File: src/rtl/pid_pkg.sv
// pid_pkg: shared state type, fixed-point formats and saturation helpers for pid_sched
package pid_pkg;
  typedef enum logic [2:0] {IDLE, LOAD, MUL_P, MUL_I, MUL_D, SAT, OUT} state_t;
  localparam int FRAC = 8;
  localparam int ACC_W = 52;
  function automatic logic signed [31:0] sat32(input logic signed [32:0] x);
    return (x[32] ^ x[31]) ? {x[32], {31{~x[32]}}} : x[31:0];
  endfunction
  function automatic logic signed [63:0] clamp_sym(input logic signed [63:0] x, input logic signed [63:0] m);
    return x > m ? m : x < -m ? -m : x;
  endfunction
endpackage

File: src/rtl/pid_tick_gen.sv
// pid_tick_gen: free-running sample-period counter with enable-gated tick
module pid_tick_gen #(
  parameter int TICK_DIV = 1000
) (
  input  logic clk,
  input  logic rstn,
  input  logic en,
  output logic tick
);
  localparam int CW = (TICK_DIV > 1) ? $clog2(TICK_DIV) : 1;
  logic [CW-1:0] count;
  always_ff @(posedge clk or negedge rstn)
    if (!rstn) count <= '0;
    else count <= (count == CW'(TICK_DIV - 1)) ? '0 : count + CW'(1);
  assign tick = en && (count == CW'(TICK_DIV - 1));
endmodule

File: src/rtl/pid_sched.sv
// pid_sched: time-multiplexed PID loops sharing one signed multiplier
module pid_sched
  import pid_pkg::*;
#(
  parameter int NCH = 2,
  parameter int TICK_DIV = 1000,
  parameter int ITG_MAX = 100000000,
  parameter int OUT_MAX = 2147483647
) (
  input  logic                                  clk,
  input  logic                                  rstn,
  input  logic                                  en,
  input  logic                                  clr,
  input  logic [32*NCH-1:0]                     sig_in,
  input  logic [32*NCH-1:0]                     target,
  input  logic signed [15:0]                    kp,
  input  logic signed [15:0]                    ki,
  input  logic signed [15:0]                    kd,
  output logic signed [31:0]                    u,
  output logic [((NCH > 1) ? $clog2(NCH) : 1)-1:0] u_ch,
  output logic                                  u_valid,
  output logic                                  busy,
  output logic                                  overrun
);
  localparam int CHW = (NCH > 1) ? $clog2(NCH) : 1;
  state_t state;
  logic tick;
  logic [CHW-1:0] ch;
  logic signed [31:0] e1 [NCH];
  logic signed [33:0] sum [NCH];
  logic signed [31:0] e;
  logic signed [32:0] d;
  logic signed [33:0] sum_new;
  logic signed [ACC_W-1:0] acc;
  logic signed [31:0] sig_c, tgt_c, e_c;
  logic signed [32:0] d_c;
  logic signed [33:0] sum_c, opa;
  logic signed [15:0] opb;
  logic signed [49:0] prod;
  pid_tick_gen #(.TICK_DIV(TICK_DIV)) u_tick (.clk(clk), .rstn(rstn), .en(en), .tick(tick));
  assign sig_c = sig_in[32*int'(ch) +: 32];
  assign tgt_c = target[32*int'(ch) +: 32];
  assign e_c = sat32(33'(tgt_c) - 33'(sig_c));
  assign d_c = 33'(e_c) - 33'(e1[ch]);
  assign sum_c = 34'(clamp_sym(64'(sum[ch]) + 64'(e_c), 64'(ITG_MAX)));
  assign opa = (state == MUL_P) ? 34'(e) : (state == MUL_I) ? sum_new : 34'(d);
  assign opb = (state == MUL_P) ? kp : (state == MUL_I) ? ki : kd;
  assign prod = 50'(opa) * 50'(opb);
  assign busy = (state != IDLE);
  always_ff @(posedge clk or negedge rstn)
    if (!rstn) begin
      state <= IDLE;
      ch <= '0;
      e <= '0;
      d <= '0;
      sum_new <= '0;
      acc <= '0;
      u <= '0;
      u_ch <= '0;
      u_valid <= 1'b0;
      overrun <= 1'b0;
      for (int i = 0; i < NCH; i++) begin
        e1[i] <= '0;
        sum[i] <= '0;
      end
    end else if (clr) begin
      state <= IDLE;
      ch <= '0;
      u_valid <= 1'b0;
      overrun <= 1'b0;
      for (int i = 0; i < NCH; i++) begin
        e1[i] <= '0;
        sum[i] <= '0;
      end
    end else begin
      u_valid <= 1'b0;
      if (tick && state != IDLE) overrun <= 1'b1;
      case (state)
        IDLE: if (tick) begin
          ch <= '0;
          state <= LOAD;
        end
        LOAD: begin
          e <= e_c;
          d <= d_c;
          sum_new <= sum_c;
          acc <= '0;
          state <= MUL_P;
        end
        MUL_P: begin
          acc <= acc + 52'(prod);
          state <= MUL_I;
        end
        MUL_I: begin
          acc <= acc + 52'(prod);
          state <= MUL_D;
        end
        MUL_D: begin
          acc <= acc + 52'(prod);
          state <= SAT;
        end
        SAT: begin
          u <= 32'(clamp_sym(64'(acc >>> FRAC), 64'(OUT_MAX)));
          u_ch <= ch;
          u_valid <= 1'b1;
          state <= OUT;
        end
        OUT: begin
          e1[ch] <= e;
          sum[ch] <= sum_new;
          ch <= ch + CHW'(1);
          state <= (ch == CHW'(NCH - 1)) ? IDLE : LOAD;
        end
        default: state <= IDLE;
      endcase
    end
endmodule

File: config.mk
export PLATFORM = ihp-sg13g2
export DESIGN_NAME = pid_sched
export DESIGN_NICKNAME = d
export VERILOG_FILES = /design/src/rtl/pid_pkg.sv /design/src/rtl/pid_tick_gen.sv /design/src/rtl/pid_sched.sv
export SDC_FILE = /design/constraint.sdc
export NUM_CORES = 2
export LEC_CHECK = 0
export ABC_AREA = 1
export ABC_CLOCK_PERIOD_IN_PS = 5800
export BUFFER_PORTS_ARGS = -buffer_cell sg13g2_buf_2
export CAP_MARGIN = 10
export CORE_ASPECT_RATIO = 0.8
export CORE_UTILIZATION = 41
export CTS_CLUSTER_SIZE = 7
export DETAILED_ROUTE_END_ITERATION = 10
export GPL_ROUTABILITY_DRIVEN = 1
export HOLD_SLACK_MARGIN = 0.05
export PLACE_DENSITY_LB_ADDON = 0.15
export SETUP_SLACK_MARGIN = 0.1
export SYNTH_ARGS = -nofsm -noshare
export SYNTH_HDL_FRONTEND = slang
export SYNTH_SLANG_ARGS = --single-unit
export TNS_END_PERCENT = 20
File: constraint.sdc
create_clock -name clk -period 5.8 [get_ports clk]
set_input_delay 0.29 -clock clk [delete_from_list [all_inputs] [get_ports clk]]
set_output_delay 0.29 -clock clk [all_outputs]
set_load 0.05 [all_outputs]
==> load_flow_metrics.sql <==
INSERT INTO impl_metrics (metric_group, metric, value, unit) VALUES
('placement', 'portBuffers', '215', ''),
('final_layout', 'multi_input_area', '54010', 'sq um'),
('route', 'wirelength', '183500', 'um'),
('setup_path', 'crit_path_start_kind', 'flip-flop', ''),
('final_layout', 'layout-area-overhead-vs-synth', '14.54', '%'),
('final_layout', 'postLayoutCellArea', '85880', 'sq um'),
('timing', 'maxSlewHeadroom', '0.6197', ''),
('grt', 'globalRouteTotalUtil', '0.1078', ''),
('floorplanning', 'dieArea', '214200', 'sq um'),
('setup_path', 'worst-endpoint-required', '5.96', 'ns'),
('final_layout', 'layout-drive-gt1-share', '0.1001', ''),
('logic_synthesis', 'synthDominantAreaCellType', 'dfrbpq_1', ''),
('clock_network', 'clk_transition_reported_paths', '0.02', 'ns'),
('logic_synthesis', 'seq_area_frac_synth', '0.2052', ''),
('setup_path', 'timing.setup.critical_path_class', 'reg -> reg', ''),
('logic_synthesis', 'mappedNetlistNets', '6638', ''),
('timing', 'layout_setup_ws', '-0.4833', 'ns'),
('final_layout', 'regArea', '15390', 'sq um'),
('logic_synthesis', 'post_synth_num_cell_types', '38', ''),
('clock_network', 'cts-hold-fix-buffers', '0', ''),
('timing', 'setup_viol', '14', ''),
('hold_path', 'whs_path_depth', '2', ''),
('setup_path', 'timing.reg2reg.worst_path_depth', '69', ''),
('outcome', 'failed_checks', 'fanout limit, setup timing', ''),
('route', 'metal3_length', '84650', 'um'),
('grt', 'antenna_found_initial', '2', ''),
('floorplanning', 'die_h', '417.5', 'um'),
('logic_synthesis', 'post_synth_instance_area', '74980', 'sq um'),
('setup_path', 'path_delay_family', 'buffers and inverters', ''),
('grt', 'grt-ovfl-total', '0', ''),
('clock_network', 'insertion_delay', '0.30', 'ns'),
('floorplanning', 'effective_utilization_at_floorplan', '0.4153', ''),
('hold_path', 'hold_critical_path_endpoint', 'state[2]', ''),
('floorplanning', 'tapCellCount', '0', ''),
('route', 'ant_nets_after_route', '0', ''),
('floorplanning', 'placeable_core_region', '180500', 'sq um'),
('final_layout', 'number_of_fill_cells_in_the_layout', '11430', ''),
('logic_synthesis', 'synth_top_flop_cell', 'dfrbpq_1', ''),
('timing', 'timing.fmax', '159.2', 'MHz'),
('grt', 'grt_first_pass_wirelength', '277600', 'um'),
('setup_path', 'worst_r2r_endpoint', 'acc[15]', ''),
('timing', 'timing_worst_slew_pin_value', '0.9535', 'ns'),
('setup_path', 'critical-path-slowest-cell', 'dfrbpq_2', ''),
('setup_path', 'cp-end-kind', 'flip-flop', ''),
('clock_network', 'tritoncts', 'done', ''),
('logic_synthesis', 'syn-instance-count', '6458', ''),
('setup_path', 'worst-r2r-setup-slack', '-0.48', 'ns'),
('timing', 'rsz0062_at_grt', 'yes', ''),
('logic_synthesis', 'netlist.area_leader.share', '0.2052', ''),
('setup_path', 'arrival', '6.45', 'ns'),
('logic_synthesis', 'average_instance_area_after_synthesis', '11.61', 'sq um'),
('floorplanning', 'top_level_ports', '216', ''),
('placement', 'post-dp-hpwl', '153400', 'um'),
('timing', 'drv_fanout', '1', ''),
('route', 'first_iter_violations', '1778', ''),
('grt', 'number_of_global_route_vias_before_repair', '42140', ''),
('setup_path', 'critPathBufInv', '48', ''),
('logic_synthesis', 'ys_top_cells_by_area', 'dfrbpq_1 (21%), xor2_1 (12%), xnor2_1 (11%)', ''),
('placement', 'place_congestion', '0.4711', ''),
('timing', 'clock_skews', '0.01487', 'ns'),
('placement', 'placed_cell_area', '79720', 'sq um'),
('route', 'drcViolationCount', '0', ''),
('grt', 'grt_max_degree', '9', ''),
('outcome', 'outcome', 'finished, violations left', ''),
('clock_network', 'clock_tree.root_cell', 'buf_16', ''),
('clock_network', 'cts_max_level', '3', ''),
('final_layout', 'finish.net_count', '7667', ''),
('clock_network', 'cts_buffers', '54', ''),
('floorplanning', 'die-width', '513.1', 'um'),
('timing', 'min_period_over_period', '1.083', ''),
('logic_synthesis', 'yosysWarnings', '1', '');
[worst register-to-register path, delay by kind of cell (launching register included)]
family | cells | stage delay [ns]
flops | 1 | 0.21
compound gates | 2 | 0.13
xor+xnor | 7 | 1.08
simple gates | 12 | 1.16
buf+inv | 48 | 3.55
[metrics by stage]
step	utilization	cells	TNS (ns)	setup WS [ns]	hold WS, ns
6_report	0.4757	7490	-3.327	-0.4833	0.2016
5_1_grt	0.4757	7489	-12.53	-0.8097	0.1411
4_1_cts	0.4643	7358	0	0.08326	0.1275
3_5_place_dp	0.4416	7117	-1.902	-0.1417	0.2604
3_3_place_gp	0.4416	7117	-1.033	-0.06467	0.2609
2_1_floorplan	-	6458	0	0.8015	0.2478
[layout by cell type (no fill, tap or decap), types with 188 or more instances in the layout]
cell,count
nor2_1,842
inv_1,510
nand2_2,188
a21oi_1,411
nand2b_1,262
nor2b_1,245
buf_2,310
a21o_1,202
o21ai_1,358
xor2_1,628
nand2_1,893
xnor2_1,592
buf_1,874
dfrbpq_1,311
[cell type report]
type / instances / share of cell area
diodes: 1 / 0.00006338
clock buffers: 57 / 0.03011
clock inverters: 1 / 0.00006338
inverters: 539 / 0.03564
multi-input cells: 5317 / 0.6289
flip-flops and latches: 314 / 0.1792
repair buffers: 1261 / 0.1260
[registers in the layout, summed over array words and instances, names as in the netlist]
name	flops
acc	52
ch	1
d	33
e	32
e1	64
overrun	1
state	3
sum	56
sum_new	28
u	32
u_ch	1
u_tick.count	10
u_valid	1
[how the worst max path moves through the flow]
stage,cells past startpoint,slack [ns],end,start
final,69,-0.48,acc[15],state[2]
after global routing,70,-0.81,acc[15],state[1]
after CTS,68,0.08,acc[15],state[1]
after detailed placement,61,-0.14,acc[51],state[1]
after global placement,66,-0.06,sum_new[5],target[33]
after floorplan,66,0.80,acc[50],state[1]
[routing by layer]
metal   vias to the layer above  track usage  part of all wire
Metal1                    22650            -                 -
Metal2                    18950       0.2489              0.51
Metal3                      599       0.1853              0.46
Metal4                        2     0.002724             0.026
Metal5                        -            0          0.000098
[cell families after synthesis]
| kind of cell | synth area share |
|---|---|
| and+or+nand+nor | 0.3171 |
| xor gates and xnor gates | 0.2362 |
| AOI/OAI and AO/OA | 0.1485 |
| buffers and inverters | 0.08211 |
| DFF | 0.2052 |
| muxes | 0.01089 |
[timing repair]
action | 4_1_cts | 5_1_grt
cloned | 0 | 0
setup buffers | 183 | 131
pin swaps | 33 | 166
endpoints found under the setup margin | 37 | 65
resized for setup | 28 | 237
Power is left out: the tool's default activity adds up to more than one toggle a clock period on the data nets, which glitch-free logic cannot reach.
